**src/rtl/his_pkg.sv**
```systemverilog
// Shared types and sizing helpers for the histogram builder.
package his_pkg;
  localparam int DEF_BIN_W = 8;
  localparam int DEF_PIX_W = 2;
  localparam int DEF_CNT_W = 8;

  typedef enum logic [2:0] {
    S_IDLE, S_CLEAR, S_BUILD, S_DRAIN, S_SCAN, S_DONE
  } his_state_e;

  function automatic int ram_aw(input int pix_w, input int bin_w);
    return pix_w + bin_w;
  endfunction

  function automatic int unsigned cnt_max(input int cnt_w);
    return (32'd1 << cnt_w) - 32'd1;
  endfunction
endpackage

```
**src/rtl/his_rmw_pipe.sv**
```systemverilog
// Read-modify-write pipeline: issue read, wait for RAM data, write back a
// saturating increment; also owns the RAM port registers for clear and scan.
module his_rmw_pipe
  import his_pkg::*;
#(
  parameter int RAM_AW = 10,
  parameter int CNT_W  = 8
) (
  input  logic              clk,
  input  logic              res,
  input  logic              acc,
  input  logic [RAM_AW-1:0] acc_addr,
  input  logic              rd_req,
  input  logic [RAM_AW-1:0] rd_addr,
  input  logic              clr_req,
  input  logic [RAM_AW-1:0] clr_addr,
  input  logic              sat_clr,
  input  logic [CNT_W-1:0]  rdata,
  output logic              ren,
  output logic [RAM_AW-1:0] raddr,
  output logic              wen,
  output logic [RAM_AW-1:0] waddr,
  output logic [CNT_W-1:0]  wdata,
  output logic              sat_flag,
  output logic              empty
);
  localparam logic [CNT_W-1:0] CNT_MAX = CNT_W'(cnt_max(CNT_W));

  logic [1:0]        vld_pipe;
  logic [RAM_AW-1:0] s2_addr;
  logic              w1_vld;
  logic [RAM_AW-1:0] w1_addr;
  logic [CNT_W-1:0]  w1_data;
  logic [CNT_W-1:0]  base, inc;
  logic              sat_hit;

  assign empty = ~|vld_pipe;

  // The last two writes have not reached rdata yet; the youngest one wins.
  always_comb begin
    base = rdata;
    if (wen && waddr == s2_addr)         base = wdata;
    else if (w1_vld && w1_addr == s2_addr) base = w1_data;
    sat_hit = (base == CNT_MAX);
    inc     = sat_hit ? base : base + CNT_W'(1);
  end

  always_ff @(posedge clk or negedge res) begin
    if (!res) begin
      vld_pipe <= '0;
      ren      <= 1'b0;
      raddr    <= '0;
      s2_addr  <= '0;
      wen      <= 1'b0;
      waddr    <= '0;
      wdata    <= '0;
      w1_vld   <= 1'b0;
      w1_addr  <= '0;
      w1_data  <= '0;
      sat_flag <= 1'b0;
    end else begin
      vld_pipe <= {vld_pipe[0], acc};
      ren      <= acc | rd_req;
      raddr    <= acc ? acc_addr : rd_addr;
      s2_addr  <= raddr;
      wen      <= clr_req | vld_pipe[1];
      waddr    <= clr_req ? clr_addr : s2_addr;
      wdata    <= clr_req ? '0 : inc;
      w1_vld   <= wen;
      w1_addr  <= waddr;
      w1_data  <= wdata;
      sat_flag <= sat_clr ? 1'b0 : (sat_flag | (vld_pipe[1] & sat_hit));
    end
  end
endmodule

```
**src/rtl/his_builder_rmw.sv**
```systemverilog
// Histogram builder: clears RAM, counts (pixel, bin) events through a forwarded
// RMW pipe. Define PEAK_FIND_EN to add a per-pixel peak scan after each frame.
module his_builder_rmw
  import his_pkg::*;
#(
  parameter int BIN_W = DEF_BIN_W,
  parameter int PIX_W = DEF_PIX_W,
  parameter int CNT_W = DEF_CNT_W,
  localparam int RAM_AW = ram_aw(PIX_W, BIN_W)
) (
  input  logic              clk,
  input  logic              res,
  input  logic              start,
  input  logic              in_valid,
  output logic              in_ready,
  input  logic [PIX_W-1:0]  in_pixel,
  input  logic [BIN_W-1:0]  in_bin,
  input  logic              in_last,
  output logic [RAM_AW-1:0] raddr,
  output logic              ren,
  input  logic [CNT_W-1:0]  rdata,
  output logic [RAM_AW-1:0] waddr,
  output logic              wen,
  output logic [CNT_W-1:0]  wdata,
  output logic              busy,
  output logic              his_done,
  output logic              sat_flag,
  output logic              peak_valid,
  output logic [PIX_W-1:0]  peak_pixel,
  output logic [BIN_W-1:0]  peak_bin,
  output logic [CNT_W-1:0]  peak_count
);
  his_state_e        state;
  logic [RAM_AW:0]   clr_cnt;
  logic              acc, clr_req, sat_clr, pipe_empty, rd_req;
  logic [RAM_AW-1:0] clr_addr, rd_addr;

  assign acc      = in_valid & in_ready;
  assign sat_clr  = (state == S_IDLE) & start;
  assign clr_req  = sat_clr | ((state == S_CLEAR) & ~clr_cnt[RAM_AW]);
  assign clr_addr = (state == S_IDLE) ? '0 : clr_cnt[RAM_AW-1:0];

`ifdef PEAK_FIND_EN
  logic [RAM_AW:0]   scan_cnt;
  logic [1:0]        sc_vld;
  logic [RAM_AW-1:0] sc_addr0, sc_addr1;
  logic [CNT_W-1:0]  max_cnt, cand_cnt;
  logic [BIN_W-1:0]  max_bin, cand_bin, cur_bin;
  logic              take, scan_fin;

  assign rd_req   = ((state == S_DRAIN) & pipe_empty) | ((state == S_SCAN) & ~scan_cnt[RAM_AW]);
  assign rd_addr  = (state == S_DRAIN) ? '0 : scan_cnt[RAM_AW-1:0];
  assign cur_bin  = sc_addr1[BIN_W-1:0];
  // Bin 0 always seeds the running max; strict > keeps the lowest bin on ties.
  assign take     = (cur_bin == '0) || (rdata > max_cnt);
  assign cand_cnt = take ? rdata : max_cnt;
  assign cand_bin = take ? cur_bin : max_bin;
  assign scan_fin = sc_vld[1] & (&sc_addr1);

  always_ff @(posedge clk or negedge res) begin
    if (!res) begin
      scan_cnt   <= '0;
      sc_vld     <= '0;
      sc_addr0   <= '0;
      sc_addr1   <= '0;
      max_cnt    <= '0;
      max_bin    <= '0;
      peak_valid <= 1'b0;
      peak_pixel <= '0;
      peak_bin   <= '0;
      peak_count <= '0;
    end else begin
      peak_valid <= 1'b0;
      sc_vld     <= {sc_vld[0], rd_req};
      sc_addr0   <= rd_addr;
      sc_addr1   <= sc_addr0;
      if (rd_req) scan_cnt <= {1'b0, rd_addr} + 1'b1;
      if (sc_vld[1]) begin
        max_cnt <= cand_cnt;
        max_bin <= cand_bin;
        if (&cur_bin) begin
          peak_valid <= 1'b1;
          peak_pixel <= sc_addr1[RAM_AW-1:BIN_W];
          peak_bin   <= cand_bin;
          peak_count <= cand_cnt;
        end
      end
    end
  end
`else
  assign rd_req     = 1'b0;
  assign rd_addr    = '0;
  assign peak_valid = 1'b0;
  assign peak_pixel = '0;
  assign peak_bin   = '0;
  assign peak_count = '0;
`endif

  always_ff @(posedge clk or negedge res) begin
    if (!res) begin
      state    <= S_IDLE;
      clr_cnt  <= '0;
      in_ready <= 1'b0;
      busy     <= 1'b0;
      his_done <= 1'b0;
    end else begin
      his_done <= 1'b0;
      case (state)
        S_IDLE: if (start) begin
          state   <= S_CLEAR;
          clr_cnt <= {{RAM_AW{1'b0}}, 1'b1};
          busy    <= 1'b1;
        end
        S_CLEAR: begin
          if (clr_cnt[RAM_AW]) begin
            state    <= S_BUILD;
            in_ready <= 1'b1;
          end else begin
            clr_cnt <= clr_cnt + 1'b1;
          end
        end
        S_BUILD: if (acc && in_last) begin
          state    <= S_DRAIN;
          in_ready <= 1'b0;
        end
        S_DRAIN: if (pipe_empty) begin
`ifdef PEAK_FIND_EN
          state <= S_SCAN;
`else
          state    <= S_DONE;
          his_done <= 1'b1;
`endif
        end
`ifdef PEAK_FIND_EN
        S_SCAN: if (scan_fin) begin
          state    <= S_DONE;
          his_done <= 1'b1;
        end
`endif
        S_DONE: begin
          state <= S_IDLE;
          busy  <= 1'b0;
        end
        default: state <= S_IDLE;
      endcase
    end
  end

  his_rmw_pipe #(.RAM_AW(RAM_AW), .CNT_W(CNT_W)) u_pipe (
    .clk      (clk),
    .res      (res),
    .acc      (acc),
    .acc_addr ({in_pixel, in_bin}),
    .rd_req   (rd_req),
    .rd_addr  (rd_addr),
    .clr_req  (clr_req),
    .clr_addr (clr_addr),
    .sat_clr  (sat_clr),
    .rdata    (rdata),
    .ren      (ren),
    .raddr    (raddr),
    .wen      (wen),
    .waddr    (waddr),
    .wdata    (wdata),
    .sat_flag (sat_flag),
    .empty    (pipe_empty)
  );
endmodule

```
**config.mk**
```make
export PLATFORM = ihp-sg13g2
export DESIGN_NAME = his_builder_rmw
export DESIGN_NICKNAME = d
export VERILOG_FILES = /design/src/rtl/his_pkg.sv /design/src/rtl/his_rmw_pipe.sv /design/src/rtl/his_builder_rmw.sv
export SDC_FILE = /design/constraint.sdc
export NUM_CORES = 1
export LEC_CHECK = 0
export BUFFER_PORTS_ARGS = -buffer_cell sg13g2_buf_2
export CAP_MARGIN = 20
export CORE_ASPECT_RATIO = 1.1
export CORE_UTILIZATION = 40
export DETAILED_ROUTE_END_ITERATION = 7
export PLACE_DENSITY = 0.66
export SETUP_SLACK_MARGIN = 0.3
export SYNTH_ARGS = -nofsm -noshare
export SYNTH_HDL_FRONTEND = slang
export SYNTH_SLANG_ARGS = --single-unit
```
**constraint.sdc**
```tcl
create_clock -name clk -period 1.7 [get_ports clk]
set_clock_uncertainty 0.2 [all_clocks]
set_input_delay 0.17 -clock clk [delete_from_list [all_inputs] [get_ports clk]]
set_output_delay 0.17 -clock clk [all_outputs]
set_load 0.01 [all_outputs]
```
* Word level (Yosys, flattened, before mapping) *
Index checks and enable logic that the tools add are counted.

storage, ports and cells
  flip-flop bits (word level) = 79
  bits of input ports = 23
  output and inout bits = 53
  word-level logic and storage cells = 75

cells by class
  add/sub/neg operators = 2
  equality and inequality tests = 12
  mux-type cells = 23
  bitwise gates (word level) = 8
  reductions and logical operators = 13

operators with widths
  operator               count
  $mux 8                 4
  $mux 10                3
  $mux 11                2
  $pmux 11 s2            1
  $eq 10x10->1           2
  $mux 3                 4
  $pmux 3 s4             1
  $add 11x1->11 const B  1
  $ne 2x2->1 const B     5
  $add 8x1->8 const B    1
  $eq 8x8->1 const B     1
  $eq 3x2->1 const B     2
  $mux 1                 6
  $reduce_and 3->1       2
  $reduce_bool 2->1      3
  $and 1x1->1            4
  $pmux 1 s2             2
  $reduce_and 2->1       2
  $reduce_and 4->1       1
  $eq 3x1->1 const B     1
  $eq 3x3->1 const B     1
  $logic_and 1x1->1      3
  $logic_not 3->1        1
  $or 1x1->1             3
  other kinds (2)        2

* Logic depth before layout (Yosys ltp) *
Gate-level depths: netlist of the first run.

  depth after elaboration = 8
  depth in mapped cells = 8
  mapped depth without buffers = 7

* Modules after synthesis *
Synthesis of the first run repeated with hierarchy kept, for this count alone.

second synthesis, totals
  cell total of the unflattened synthesis = 325
  area, all modules = 6,559.1 µm²

by module, submodules not included
  module           times used  cells an instance  area an instance (µm²)  seq. area each (µm²)
  his_rmw_pipe     1           196                4,657.6                 3,037.3
  his_builder_rmw  1           129                1,901.5                 832.8

* Worst setup path after synthesis of the first run *
No wires, ideal clock.

  path kind = register to register
  start = register u_pipe.s2_addr[0]
  end = register u_pipe.sat_flag
  setup time = 0.132 ns
  arrival time = 1.367 ns
  data required time = 1.368 ns
  slack = 0.001 ns
  stages on the path, launching flop included = 8
  buffers on the path = 0
  clock period less this slack = 1.699 ns
  path through = dfrbpq_1 -> xor2_1 -> nor4_2 -> and2_2 -> a221oi_1 -> nor4_2 -> nand4_1 -> o21ai_1

between the ends
  cells in the longest elaborated chain, start to end = 8
  elaborated cells on any way between the ends = 10
  those cells by class = 3 x eq/ne; 3 x mux; 2 x bitwise; 2 x reduce/logical

ends and longest elaborated chain
  element                 line                text
  start, declared         his_rmw_pipe.sv:30  logic [RAM_AW-1:0] s2_addr;
  start signal, assigned  his_rmw_pipe.sv:65  s2_addr <= raddr;
  $eq 10x10->1            his_rmw_pipe.sv:43  else if (w1_vld && w1_addr == s2_addr) base = w1_data;
  $logic_and 1x1->1       his_rmw_pipe.sv:43
  $mux 8                  his_rmw_pipe.sv:43
  $mux 8 (*)              his_rmw_pipe.sv:42  if (wen && waddr == s2_addr) base = wdata;
  $eq 8x8->1 (*)          his_rmw_pipe.sv:44  sat_hit = (base == CNT_MAX);
  $and 1x1->1 (*)         his_rmw_pipe.sv:72  sat_flag <= sat_clr ? 1'b0 : (sat_flag | (vld_pipe[1] & sat_hit));
  $or 1x1->1 (*)          his_rmw_pipe.sv:72
  $mux 1 (*)              his_rmw_pipe.sv:72
  end signal, assigned    his_rmw_pipe.sv:72
  end, declared           his_rmw_pipe.sv:24  output logic sat_flag,

Every way passes the cells marked *; elsewhere a longest branch is shown, timed or not.
A chain may end at the register's enable or synchronous reset.

* Worst setup path after layout of the first run *
  start = register u_pipe.s2_addr[0]
  end = register u_pipe.wdata[4]

between the ends
  cells in the longest elaborated chain, start to end = 7
  elaborated cells on any way between the ends = 10
  those cells by class = 1 x add/sub; 3 x eq/ne; 4 x mux; 2 x reduce/logical

ends and longest elaborated chain
  element                                    line                                    text
  $eq 10x10->1                               his_rmw_pipe.sv:43
  $logic_and 1x1->1                          his_rmw_pipe.sv:43
  $mux 8                                     his_rmw_pipe.sv:43
  $mux 8 (*)                                 his_rmw_pipe.sv:42
  $add 8x1->8 or $eq 8x8->1 (tied branches)  his_rmw_pipe.sv:45, his_rmw_pipe.sv:44
  $mux 8 (*)                                 his_rmw_pipe.sv:45                      inc = sat_hit ? base : base + CNT_W'(1);
  $mux 8 (*)                                 his_rmw_pipe.sv:68                      wdata <= clr_req ? '0 : inc;
  end signal, assigned                       his_rmw_pipe.sv:68
  end, declared                              his_rmw_pipe.sv:23                      output logic [CNT_W-1:0] wdata,

Marks and branches as above.

==> metrics.txt, run 1 <==
# TYPE chip_impl_metric gauge
chip_impl_info{name="clockRootBuffer",value="buf_4"} 1
chip_impl_metric{name="post-synth-top-area-fraction",unit=""} 0.612
chip_impl_metric{name="cellLeakagePower",unit="nW"} 478
chip_impl_metric{name="switchingPower",unit="mW"} 1.83
chip_impl_metric{name="cts_inserted_buffers",unit=""} 17
chip_impl_metric{name="syn_area_per_cell",unit="µm²"} 19.4
chip_impl_metric{name="yosys_warnings",unit=""} 1
chip_impl_metric{name="cp_max_fo",unit=""} 7
chip_impl_info{name="hold_class",value="reg -> reg"} 1
chip_impl_metric{name="fanout_violations",unit=""} 1
chip_impl_metric{name="regToRegSetupSlack",unit="ns"} -0.18
chip_impl_metric{name="tightest_slew",unit="ns"} 0.235
chip_impl_metric{name="insertion_delay",unit="ns"} 0.33
chip_impl_metric{name="crit_buf_inv",unit=""} 7
chip_impl_metric{name="port_buffers",unit=""} 56
chip_impl_info{name="worst_hold_startpoint",value="u_pipe.raddr[3]"} 1
chip_impl_metric{name="dr_total_vias",unit=""} 2979
chip_impl_info{name="rsz_0062_raised_after_global_routing",value="true"} 1
chip_impl_metric{name="nWellTaps",unit=""} 0
chip_impl_metric{name="first_iter_violations",unit=""} 224
chip_impl_metric{name="power_frac_seq",unit=""} 0.493
chip_impl_metric{name="synth-seq-cells",unit=""} 78
chip_impl_info{name="violated_checks",value="fanout limit, setup timing"} 1
chip_impl_metric{name="p_comb_frac",unit=""} 0.317
chip_impl_metric{name="finalWirelength",unit="µm"} 12700
chip_impl_metric{name="n_fill_cell",unit=""} 859
chip_impl_metric{name="sequential_fraction_of_the_synthesis_area",unit=""} 0.612
chip_impl_metric{name="drt_first_pass_iters",unit=""} 4
chip_impl_metric{name="first_global_vias",unit=""} 3043
chip_impl_info{name="synth.area.top_cells",value="dfrbpq_1 (61%), buf_1 (3.5%), xnor2_1 (3.5%)"} 1
chip_impl_metric{name="max_stage_delay",unit="ns"} 0.19
chip_impl_metric{name="min_period",unit="ns"} 1.88
chip_impl_metric{name="final_critical_path_setup_slack",unit="ns"} -0.181
chip_impl_metric{name="crit_arrival",unit="ns"} 1.89
chip_impl_metric{name="grt_antenna_before_repair",unit=""} 0
chip_impl_metric{name="p_int",unit="mW"} 4.91
chip_impl_metric{name="globalRoute.totalOverflow",unit=""} 0
chip_impl_info{name="ys.flop_type",value="dfrbpq_1"} 1
chip_impl_metric{name="setup-violations-final",unit=""} 9
chip_impl_metric{name="hold_viol_final",unit=""} 0
chip_impl_info{name="regToRegEndpoint",value="u_pipe.wdata[4]"} 1
chip_impl_info{name="reg2reg_from",value="u_pipe.s2_addr[0]"} 1
chip_impl_metric{name="yosysUniqueCellTypes",unit=""} 30
chip_impl_metric{name="power",unit="mW"} 6.74
chip_impl_metric{name="critical_path_required",unit="ns"} 1.71
chip_impl_metric{name="initial_core_util",unit=""} 0.410
chip_impl_metric{name="cts.reportedPaths.clkPinSlew",unit="ns"} 0.04
chip_impl_info{name="setup.worst_path.start_class",value="flop"} 1
chip_impl_metric{name="wl_per_cell",unit="µm"} 24.3
chip_impl_metric{name="gpl.final_weighted_congestion",unit=""} 0.531
chip_impl_info{name="tritoncts",value="built"} 1
chip_impl_info{name="critPathCaptureType",value="flop"} 1
chip_impl_info{name="synthDominantAreaCellType",value="dfrbpq_1"} 1
chip_impl_metric{name="detailedPlacementHpwl",unit="µm"} 9440
chip_impl_info{name="path_cells",value="xor2_1, nor4_2, buf_2, nand3_1, buf_4, a221oi_1, buf_2, buf_1, buf_2, buf_1, buf_1, nor2_1, a21oi_1, a221oi_1"} 1
chip_impl_metric{name="rows",unit=""} 34
chip_impl_info{name="count_leader_synth",value="dfrbpq_1"} 1
chip_impl_metric{name="layout-drive-gt1-share",unit=""} 0.236
chip_impl_metric{name="route.antenna.remaining_nets",unit=""} 0
chip_impl_metric{name="finalHoldWorstSlack",unit="ns"} 0.00422
chip_impl_metric{name="power.density_cell_area",unit="nW/µm²"} 808
chip_impl_info{name="crit_family",value="buffers and inverters"} 1
chip_impl_info{name="cp_slowest_cell",value="dfrbpq_2"} 1
chip_impl_metric{name="synthesis.area",unit="µm²"} 6240
chip_impl_metric{name="cts.sink_count",unit=""} 78
chip_impl_metric{name="power.switching_fraction",unit=""} 0.271
chip_impl_info{name="outcome",value="complete, but fails checks"} 1
chip_impl_info{name="hold_crit_endpoint",value="u_pipe.s2_addr[3]"} 1
chip_impl_metric{name="grt_max_degree",unit=""} 17
chip_impl_metric{name="detail_route.vias_per_cell",unit=""} 5.67
chip_impl_info{name="yosys-top-cells-count",value="dfrbpq_1 (78), buf_1 (30), and2_1 (23), o21ai_1 (20), a21oi_1 (19)"} 1
chip_impl_metric{name="maxSlewHeadroom",unit=""} 0.906
chip_impl_metric{name="route.detailed.drc",unit=""} 0
chip_impl_metric{name="final_max_slew_violation_count",unit=""} 0
chip_impl_metric{name="post-route-period-util",unit=""} 1.11
chip_impl_metric{name="die_w",unit="µm"} 154
chip_impl_metric{name="deepest_clock_path_buffer_count",unit=""} 2
chip_impl_info{name="critical_path_class",value="reg -> reg"} 1
chip_impl_metric{name="area_growth_from_synthesis_to_layout",unit="%"} 33.6
chip_impl_metric{name="die_outline_height",unit="µm"} 166
chip_impl_metric{name="power.share.clock",unit=""} 0.190
chip_impl_metric{name="nets",unit=""} 536
chip_impl_metric{name="vdd_drop_max",unit="mV"} 12.3
chip_impl_metric{name="io_pins",unit=""} 76
chip_impl_metric{name="grt_pass1_wl",unit="µm"} 19800
chip_impl_metric{name="syn_inst",unit=""} 321
chip_impl_metric{name="antenna_cells",unit=""} 0
chip_impl_metric{name="ff2ff_path_depth",unit=""} 14
chip_impl_metric{name="grt_usage",unit=""} 0.0688
chip_impl_metric{name="cts_max_level",unit=""} 4
chip_impl_metric{name="core_area",unit="µm²"} 15200
chip_impl_metric{name="hold_path_depth",unit=""} 0
chip_impl_metric{name="die_area",unit="µm²"} 25600
chip_impl_metric{name="max_freq",unit="GHz"} 0.532
chip_impl_metric{name="cap_violations",unit=""} 0
power by group through the flow:
stage               sequential (mW)  clock, mW  combinational, mW
finish                         3.32       1.28               2.14
global route                   3.36       1.38               2.36
CTS                            3.32       1.30               2.00
detailed placement             3.34          0               1.84
global placement               3.33          0               1.79
floorplan                      3.32          0               1.10
metrics by stage:
step / utilization / setup WS (ns) / setup TNS (ns) / instances / instance area [µm²]
2_1_floorplan: - / 0.0238 / 0 / 339 / 6380
3_3_place_gp: 0.477 / -0.155 / -0.587 / 446 / 7270
3_5_place_dp: 0.477 / -0.171 / -1.08 / 446 / 7270
6_report: 0.547 / -0.181 / -1.09 / 525 / 8340
4_1_cts: 0.538 / -0.124 / -0.785 / 511 / 8200
5_1_grt: 0.547 / -0.291 / -2.25 / 525 / 8340
how the worst max path moves through the flow:
stage | start | endpoint | slack [ns] | cells after the start
global placement | u_pipe.s2_addr[6] | u_pipe.wdata[6] | -0.15 | 10
global route | u_pipe.waddr[6] | u_pipe.wdata[6] | -0.29 | 10
finish | u_pipe.s2_addr[0] | u_pipe.wdata[4] | -0.18 | 14
floorplan | u_pipe.s2_addr[1] | u_pipe.sat_flag | 0.02 | 7
detailed placement | u_pipe.s2_addr[6] | u_pipe.wdata[6] | -0.17 | 10
CTS | u_pipe.s2_addr[1] | u_pipe.wdata[6] | -0.12 | 12
layout by cell type, fill, tap and decap left out, drive strengths merged, types with 6 or more instances in the layout:
cell and n:
a221oi 10, dlygate4sd3 16, nand2 8, nor3 6, a21oi 19, a22oi 11, dfrbpq 78, nor4 6
xnor2 15, buf 199, nor2b 7, o21ai 20, nand3 14, and2 24, xor2 7, tielo 19
nor2 16, inv 19, nand4 8
timing repair:
action | CTS | global route
resized for setup | 13 | 12
hold buffers | 16 | 0
setup buffers | 18 | 14
pin swaps | 12 | 17
hold endpoints to repair | 20 | 0
setup endpoints to repair | 27 | 28
gates cloned | 0 | 0
worst register-to-register path, stage by stage, from the launching register on:
cell	delay, ns
dfrbpq_2	0.19
xor2_1	0.11
nor4_2	0.14
buf_2	0.13
nand3_1	0.13
buf_4	0.13
a221oi_1	0.14
buf_2	0.12
buf_1	0.09
buf_2	0.08
buf_1	0.07
buf_1	0.07
nor2_1	0.05
a21oi_1	0.08
a221oi_1	0.05
routing by layer:
| metal | vias to the layer above | GRT usage | wire, µm |
|---|---|---|---|
| Metal5 | - | 0 | 0 |
| Metal1 | 1543 | - | - |
| Metal3 | 94 | 0.0997 | 5230 |
| Metal4 | 0 | 0.00456 | 697 |
| Metal2 | 1342 | 0.181 | 6810 |
kinds of logic (layout without fill, tap and decap cells):
family / Yosys count / after routing / share of synthesized area
AOI/OAI and AO/OA: 65 / 65 / 0.109
buffers and inverters: 48 / 234 / 0.0535
xor gates and xnor gates: 22 / 22 / 0.0512
other: 1 / 19 / 0.00116
DFF: 78 / 78 / 0.612
muxes: 3 / 3 / 0.00872
and+or+nand+nor: 104 / 104 / 0.164
cell type report:
| type | instances | area (µm²) | area share |
|---|---|---|---|
| Sequential cell | 78 | 3840 | 0.460 |
| Multi-Input combinational cell | 194 | 2130 | 0.255 |
| Timing Repair Buffer | 186 | 1650 | 0.198 |
| Clock buffer | 29 | 479 | 0.0574 |
| Tie cell | 19 | 138 | 0.0165 |
| Inverter | 17 | 94.3 | 0.0113 |
| Clock inverter | 2 | 10.9 | 0.00131 |
sequential cells by signal, indices dropped and copies added (netlist names), 2 cells and up:
register         cells
u_pipe.wdata         8
state                3
u_pipe.vld_pipe      2
u_pipe.waddr        10
u_pipe.s2_addr      10
u_pipe.w1_addr      10
u_pipe.raddr        10
clr_cnt             11
u_pipe.w1_data       8
Note: power is estimated with default switching activity, not from simulation.
==> inputs of run 2 (changes only) <==
Settings changed: CORE_UTILIZATION 40 to 49, PLACE_DENSITY 0.66 to 0.78.
==> metrics.txt, run 2 (synthesis results as in run 1) <==
# TYPE chip_impl_metric gauge
chip_impl_info{name="layout_common_cells",value="buf_1 (92), buf_2 (71), dfrbpq_1 (64), and2_1 (21)"} 1
chip_impl_metric{name="final_core_util",unit=""} 0.689
chip_impl_metric{name="io_pins",unit=""} 76
chip_impl_metric{name="die_area",unit="µm²"} 21900
chip_impl_metric{name="first_iter_violations",unit=""} 272
chip_impl_metric{name="fanout_violations",unit=""} 1
chip_impl_metric{name="final_max_slew_violation_count",unit=""} 0
chip_impl_metric{name="insertion_delay",unit="ns"} 0.34
chip_impl_metric{name="grt_antenna_before_repair",unit=""} 0
chip_impl_info{name="worst_setup_path_startpoint",value="u_pipe.s2_addr[2]"} 1
chip_impl_info{name="worst_hold_startpoint",value="u_pipe.raddr[8]"} 1
chip_impl_info{name="mostFrequentLayoutCell",value="buf_1"} 1
chip_impl_info{name="critPathCaptureType",value="flop"} 1
chip_impl_metric{name="n_fill_cell",unit=""} 556
chip_impl_metric{name="route.detailed.drc",unit=""} 0
chip_impl_metric{name="metal3_wirelength",unit="µm"} 5500
chip_impl_metric{name="deepest_clock_path_buffer_count",unit=""} 2
chip_impl_metric{name="gpl.final_weighted_congestion",unit=""} 0.540
chip_impl_metric{name="setup-violations-final",unit=""} 9
chip_impl_metric{name="port_buffers",unit=""} 56
chip_impl_info{name="rsz_0062_raised_after_global_routing",value="true"} 1
chip_impl_metric{name="die_outline_height",unit="µm"} 153
chip_impl_metric{name="die_w",unit="µm"} 143
chip_impl_metric{name="power.density_cell_area",unit="nW/µm²"} 827
chip_impl_metric{name="crit_arrival",unit="ns"} 1.86
chip_impl_metric{name="finalWirelength",unit="µm"} 13100
chip_impl_metric{name="route.antenna.remaining_nets",unit=""} 0
chip_impl_metric{name="initial_core_util",unit=""} 0.514
chip_impl_metric{name="max_freq",unit="GHz"} 0.534
chip_impl_metric{name="finalHoldWorstSlack",unit="ns"} 0.00383
chip_impl_metric{name="metal4RoutedLength",unit="µm"} 358
chip_impl_info{name="tritoncts",value="built"} 1
chip_impl_metric{name="detailedPlacementHpwl",unit="µm"} 9160
chip_impl_info{name="setup.worst_path.start_class",value="flop"} 1
chip_impl_metric{name="min_period",unit="ns"} 1.87
chip_impl_metric{name="critical_path_required",unit="ns"} 1.69
chip_impl_metric{name="globalRoute.totalOverflow",unit=""} 0
chip_impl_metric{name="core_area",unit="µm²"} 12100
chip_impl_metric{name="grt_max_degree",unit=""} 17
chip_impl_metric{name="seq_area",unit="µm²"} 3850
chip_impl_info{name="max_flop_register",value="clr_cnt"} 1
chip_impl_metric{name="detail_route.vias_per_cell",unit=""} 5.72
chip_impl_metric{name="cellLeakagePower",unit="nW"} 297
chip_impl_metric{name="tightest_slew",unit="ns"} 0.235
chip_impl_metric{name="multi_input_area",unit="µm²"} 2160
chip_impl_metric{name="cts_inserted_buffers",unit=""} 17
chip_impl_metric{name="grt_usage",unit=""} 0.0820
chip_impl_metric{name="layout-drive-gt1-share",unit=""} 0.265
chip_impl_info{name="reg2reg_from",value="u_pipe.s2_addr[2]"} 1
chip_impl_metric{name="cts_max_level",unit=""} 4
chip_impl_metric{name="final_critical_path_setup_slack",unit="ns"} -0.172
chip_impl_metric{name="maxSlewHeadroom",unit=""} 0.906
chip_impl_info{name="violated_checks",value="fanout limit, setup timing"} 1
chip_impl_metric{name="grt_pass1_wl",unit="µm"} 19800
chip_impl_metric{name="antenna_cells",unit=""} 0
chip_impl_metric{name="area_growth_from_synthesis_to_layout",unit="%"} 33.9
chip_impl_metric{name="cts.reportedPaths.clkPinSlew",unit="ns"} 0.04
chip_impl_metric{name="hold_viol_final",unit=""} 0
chip_impl_metric{name="nWellTaps",unit=""} 0
chip_impl_info{name="hold_class",value="reg -> reg"} 1
chip_impl_metric{name="cp_max_fo",unit=""} 5
chip_impl_metric{name="rows",unit=""} 30
chip_impl_info{name="outcome",value="complete, but fails checks"} 1
chip_impl_metric{name="post-route-period-util",unit=""} 1.10
chip_impl_info{name="clockRootBuffer",value="buf_4"} 1
chip_impl_metric{name="cts.sink_count",unit=""} 78
chip_impl_metric{name="drt_first_pass_iters",unit=""} 4
chip_impl_metric{name="dr_total_vias",unit=""} 2932
chip_impl_metric{name="vdd_drop_max",unit="mV"} 18.5
chip_impl_metric{name="nets",unit=""} 524
chip_impl_metric{name="cap_violations",unit=""} 0
chip_impl_info{name="critical_path_class",value="reg -> reg"} 1
chip_impl_metric{name="first_global_vias",unit=""} 2913
chip_impl_metric{name="largest_register_ff_count",unit=""} 11
chip_impl_metric{name="detail_route.wirelength.metal2",unit="µm"} 7210
chip_impl_metric{name="wl_per_cell",unit="µm"} 25.5
-- run 2: cell types whose count changed in the layout (fill, tap and decap cells not counted), moves of 4 or more --
cell / change
buf_8: +4
nor2_2: +4
buf_2: -6
nor2_1: -4
dfrbpq_2: +5
buf_1: -11
dfrbpq_1: -5
-- run 2: repair_timing --
item                                    CTS  global route
setup buffers                            18            17
hold buffers                             17             0
gates resized for setup                  27            19
pin swaps                                27            18
hold endpoints to repair                 20             0
endpoints found under the setup margin   26            31
-- run 2: report_power, final --
part / total [mW] / internal [mW] / switching [mW]
clock: 1.29 / 0.792 / 0.499
sequential: 3.35 / 3.13 / 0.222
combinational: 2.27 / 1.07 / 1.21
-- run 2: cell type report --
cell class              count  area share
flip-flops and latches     78       0.460
clock buffers              29      0.0573
tie cells                  19      0.0165
multi-input cells         194       0.259
inverters                  17      0.0113
repair buffers            174       0.194
clock inverters             2     0.00130
-- run 2: path summary, 6_finish.rpt --
path | end | depth (start not counted) | slack, ns
hold / removal | u_pipe.s2_addr[8] | 0 | 0.004
min in group asynchronous | clr_cnt[6] | 2 | 0.22
max in group asynchronous | u_pipe.w1_data[4] | 4 | 0.53
hold reg to reg | u_pipe.s2_addr[8] | 0 | 0.004
setup / recovery | u_pipe.wdata[6] | 8 | -0.17
setup reg to reg | u_pipe.wdata[6] | 8 | -0.17
-- run 2: layer usage --
metal	global-route usage	vias to the layer above	share of wire
Metal1	-	1519	-
Metal2	0.211	1342	0.55
Metal3	0.125	71	0.42
Metal4	0	0	0.027
Metal5	0	-	0
-- run 2: through the flow --
stage	total power, mW	setup slack (ns)	TNS [ns]	cells	cell area (µm²)
floorplan	4.42	0.0238	0	339	6380
global route	7.24	-0.302	-2.10	513	8360
global placement	5.08	-0.0791	-0.341	430	7150
CTS	6.67	-0.0764	-0.436	496	8150
finish	6.91	-0.172	-1.18	513	8360
detailed placement	5.15	-0.199	-0.901	430	7150
-- run 2: worst max-delay path, stage by stage (launching register included) --
cell,delay (ns)
dfrbpq_2,0.20
xor2_1,0.11
nor4_2,0.22
and2_2,0.19
a221oi_1,0.12
nor4_2,0.22
buf_2,0.15
nand3_1,0.13
a221oi_1,0.17
==> inputs of run 3 (changes only) <==
Settings changed: CORE_UTILIZATION 49 to 50, PLACE_DENSITY 0.78 to 0.79, SYNTH_HIERARCHICAL set to 1.
==> metrics.txt, run 3 <==
# TYPE chip_impl_metric gauge
chip_impl_metric{name="fanout_violations",unit=""} 1
chip_impl_metric{name="io_pins",unit=""} 76
chip_impl_metric{name="die_w",unit="µm"} 144
chip_impl_info{name="critical_path_class",value="reg -> reg"} 1
chip_impl_metric{name="cap_violations",unit=""} 0
chip_impl_metric{name="core_area",unit="µm²"} 12700
chip_impl_metric{name="nWellTaps",unit=""} 0
chip_impl_info{name="violated_checks",value="fanout limit, setup timing"} 1
chip_impl_info{name="mostFrequentLayoutCell",value="buf_1"} 1
chip_impl_metric{name="tightest_slew",unit="ns"} 0.261
chip_impl_metric{name="cp_max_fo",unit=""} 7
chip_impl_metric{name="finish.instance_area",unit="µm²"} 8390
chip_impl_metric{name="grt_max_degree",unit=""} 17
chip_impl_info{name="max_flop_register",value="clr_cnt"} 1
chip_impl_metric{name="gpl.final_weighted_congestion",unit=""} 0.507
chip_impl_metric{name="dpl.cell_count",unit=""} 414
chip_impl_metric{name="synthesis.area",unit="µm²"} 6560
chip_impl_metric{name="yosys_warnings",unit=""} 4
chip_impl_info{name="synth.area.top_cells",value="dfrbpq_1 (59%), mux2_1 (6.4%), xnor2_1 (6.0%)"} 1
chip_impl_metric{name="final_critical_path_setup_slack",unit="ns"} -0.0127
chip_impl_metric{name="finalWirelength",unit="µm"} 12200
chip_impl_info{name="rsz_0062_raised_after_global_routing",value="true"} 1
chip_impl_metric{name="switchingPower",unit="mW"} 1.39
chip_impl_metric{name="layout-drive-gt1-share",unit=""} 0.225
chip_impl_metric{name="rows",unit=""} 31
chip_impl_metric{name="route.antenna.remaining_nets",unit=""} 0
chip_impl_metric{name="post-synth-top-area-fraction",unit=""} 0.590
chip_impl_metric{name="power.density_cell_area",unit="nW/µm²"} 723
chip_impl_info{name="count_leader_synth",value="dfrbpq_1"} 1
chip_impl_metric{name="cts_max_level",unit=""} 4
chip_impl_metric{name="vdd_drop_max",unit="mV"} 4.56
chip_impl_metric{name="finalHoldWorstSlack",unit="ns"} 0.00831
chip_impl_metric{name="synth-compound-area-share",unit=""} 0.0703
chip_impl_metric{name="grt_antenna_before_repair",unit=""} 0
chip_impl_metric{name="synth_xor_xnor_area_share",unit=""} 0.0598
chip_impl_info{name="yosys-top-cells-count",value="dfrbpq_1 (79), xnor2_1 (27), nor2_1 (25), mux2_1 (23), buf_1 (22)"} 1
chip_impl_metric{name="sequential_fraction_of_the_synthesis_area",unit=""} 0.590
chip_impl_metric{name="cts.reportedPaths.clkPinSlew",unit="ns"} 0.03
chip_impl_metric{name="setup-violations-final",unit=""} 5
chip_impl_metric{name="post_synth_and_or_nand_nor_area_fraction",unit=""} 0.166
chip_impl_info{name="tritoncts",value="built"} 1
chip_impl_metric{name="syn_area_per_cell",unit="µm²"} 20.2
chip_impl_metric{name="power.switching_fraction",unit=""} 0.229
chip_impl_info{name="synthDominantAreaCellType",value="dfrbpq_1"} 1
chip_impl_info{name="clockRootBuffer",value="buf_4"} 1
chip_impl_metric{name="critical_path_required",unit="ns"} 1.70
chip_impl_info{name="outcome",value="complete, but fails checks"} 1
chip_impl_info{name="hold_class",value="reg -> reg"} 1
chip_impl_metric{name="power.share.clock",unit=""} 0.213
chip_impl_metric{name="deepest_clock_path_buffer_count",unit=""} 2
chip_impl_metric{name="die_outline_height",unit="µm"} 155
chip_impl_metric{name="yosysUniqueCellTypes",unit=""} 35
chip_impl_metric{name="first_global_vias",unit=""} 2935
chip_impl_info{name="setup.worst_path.start_class",value="flop"} 1
chip_impl_metric{name="route.detailed.drc",unit=""} 0
chip_impl_metric{name="cts.sink_count",unit=""} 79
chip_impl_metric{name="hold_viol_final",unit=""} 0
chip_impl_info{name="critPathCaptureType",value="flop"} 1
chip_impl_metric{name="antenna_cells",unit=""} 0
chip_impl_metric{name="max_freq",unit="GHz"} 0.584
chip_impl_metric{name="grt_usage",unit=""} 0.0757
chip_impl_metric{name="instances_no_fill",unit=""} 497
chip_impl_metric{name="area_growth_from_synthesis_to_layout",unit="%"} 27.9
chip_impl_metric{name="power",unit="mW"} 6.07
chip_impl_metric{name="port_buffers",unit=""} 56
chip_impl_metric{name="drt_first_pass_iters",unit=""} 4
chip_impl_metric{name="syn_inst",unit=""} 325
chip_impl_metric{name="crit_arrival",unit="ns"} 1.72
chip_impl_metric{name="insertion_delay",unit="ns"} 0.33
chip_impl_metric{name="p_comb_frac",unit=""} 0.226
chip_impl_metric{name="final_max_slew_violation_count",unit=""} 0
chip_impl_metric{name="first_iter_violations",unit=""} 253
chip_impl_metric{name="synth-seq-cells",unit=""} 79
chip_impl_metric{name="setup_total_negative_slack",unit="ns"} -0.0395
chip_impl_metric{name="die_area",unit="µm²"} 22400
chip_impl_metric{name="min_period",unit="ns"} 1.71
chip_impl_metric{name="power_frac_seq",unit=""} 0.561
chip_impl_metric{name="grt_pass1_wl",unit="µm"} 19300
chip_impl_info{name="ys.flop_type",value="dfrbpq_1"} 1
chip_impl_metric{name="post-route-period-util",unit=""} 1.01
chip_impl_metric{name="detail_route.vias_per_cell",unit=""} 5.84
chip_impl_metric{name="wl_per_cell",unit="µm"} 24.6
chip_impl_metric{name="cellLeakagePower",unit="nW"} 334
chip_impl_info{name="synth_comb_area_leader",value="simple AND/OR/NAND/NOR gates"} 1
chip_impl_metric{name="cts_inserted_buffers",unit=""} 17
chip_impl_metric{name="largest_register_ff_count",unit=""} 11
chip_impl_metric{name="detailedPlacementHpwl",unit="µm"} 9030
chip_impl_metric{name="initial_core_util",unit=""} 0.516
chip_impl_metric{name="globalRoute.totalOverflow",unit=""} 0
chip_impl_metric{name="dr_total_vias",unit=""} 2901
chip_impl_metric{name="placed_area",unit="µm²"} 7290
chip_impl_metric{name="yosys-mux-area-fraction",unit=""} 0.0667
chip_impl_metric{name="p_int",unit="mW"} 4.68
chip_impl_info{name="layout_common_cells",value="buf_1 (73), dfrbpq_1 (66), buf_2 (60), tielo (30), xnor2_1 (27)"} 1
chip_impl_metric{name="nets",unit=""} 507
chip_impl_metric{name="maxSlewHeadroom",unit=""} 0.896
==> run 3: changes by cell type after synthesis, moves of 8 or more <==
cell     delta
buf_1       -8
a21oi_1     -8
nor2_1      +9
mux2_1     +20
a22oi_1    -11
and2_1      -9
xnor2_1    +12
==> run 3: stage by stage <==
stage | setup WS, ns | utilization
after floorplan | 0.200 | -
after global placement | 0.0728 | 0.574
after detailed placement | -0.0182 | 0.574
after CTS | 0.0630 | 0.648
after global routing | -0.124 | 0.660
final | -0.0127 | 0.660
==> run 3: power groups by stage <==
stage               registers, mW  logic, mW  clock network (mW)
finish                       3.40       1.37                1.29
global route                 3.44       1.51                1.39
CTS                          3.40       1.30                1.32
detailed placement           3.42       1.23                   0
global placement             3.40       1.21                   0
floorplan                    3.39      0.858                   0
==> run 3: critical path, stage by stage, from the launching register on <==
cell      delay [ns]
dfrbpq_1        0.21
xnor2_1         0.12
nand4_1         0.18
nor3_2          0.22
buf_1           0.13
a221oi_1        0.05
nor2_2          0.15
nand4_1         0.15
buf_2           0.12
o21ai_1         0.04
==> run 3: worst paths after layout <==
kind	from	endpoint	slack, ns	cells after the start
max	u_pipe/waddr[6]	u_pipe/wdata[3]	-0.01	9
min	u_pipe/raddr[7]	u_pipe/s2_addr[7]	0.008	0
max reg2reg	u_pipe/waddr[6]	u_pipe/wdata[3]	-0.01	9
min reg2reg	u_pipe/raddr[7]	u_pipe/s2_addr[7]	0.008	0
max in group asynchronous	res	u_pipe/raddr[6]	0.55	4
min in group asynchronous	res	u_pipe/w1_data[3]	0.24	2
==> run 3: final cells by class <==
| cell class | instances | area (µm²) |
|---|---|---|
| tie cells | 30 | 218 |
| repair buffers | 139 | 1300 |
| inverters | 12 | 65.3 |
| clock inverters | 1 | 5.44 |
| flip-flops and latches | 79 | 3890 |
| multi-input cells | 205 | 2410 |
| clock buffers | 31 | 494 |
| fillers | 567 | 4320 |
==> run 3: what timing repair did <==
action	4_1_cts	5_1_grt
hold buffers	18	0
endpoints found under the hold margin	20	0
endpoints found under the setup margin	9	27
pin swaps	18	14
resized for setup	10	4
setup buffers	17	16
==> run 3: layer usage <==
metal   GRT usage  up-vias  wire, µm
Metal1          -     1481         -
Metal2      0.207     1335      6920
Metal3      0.108       85      4860
Metal4    0.00126        0       417
Metal5          0        -         0
==> run 3: logic make-up after synthesis <==
family	Yosys count
and+or+nand+nor	111
DFF	79
AOI/OAI and AO/OA	43
buffers and inverters	40
xor gates and xnor gates	27
muxes	24
other	1
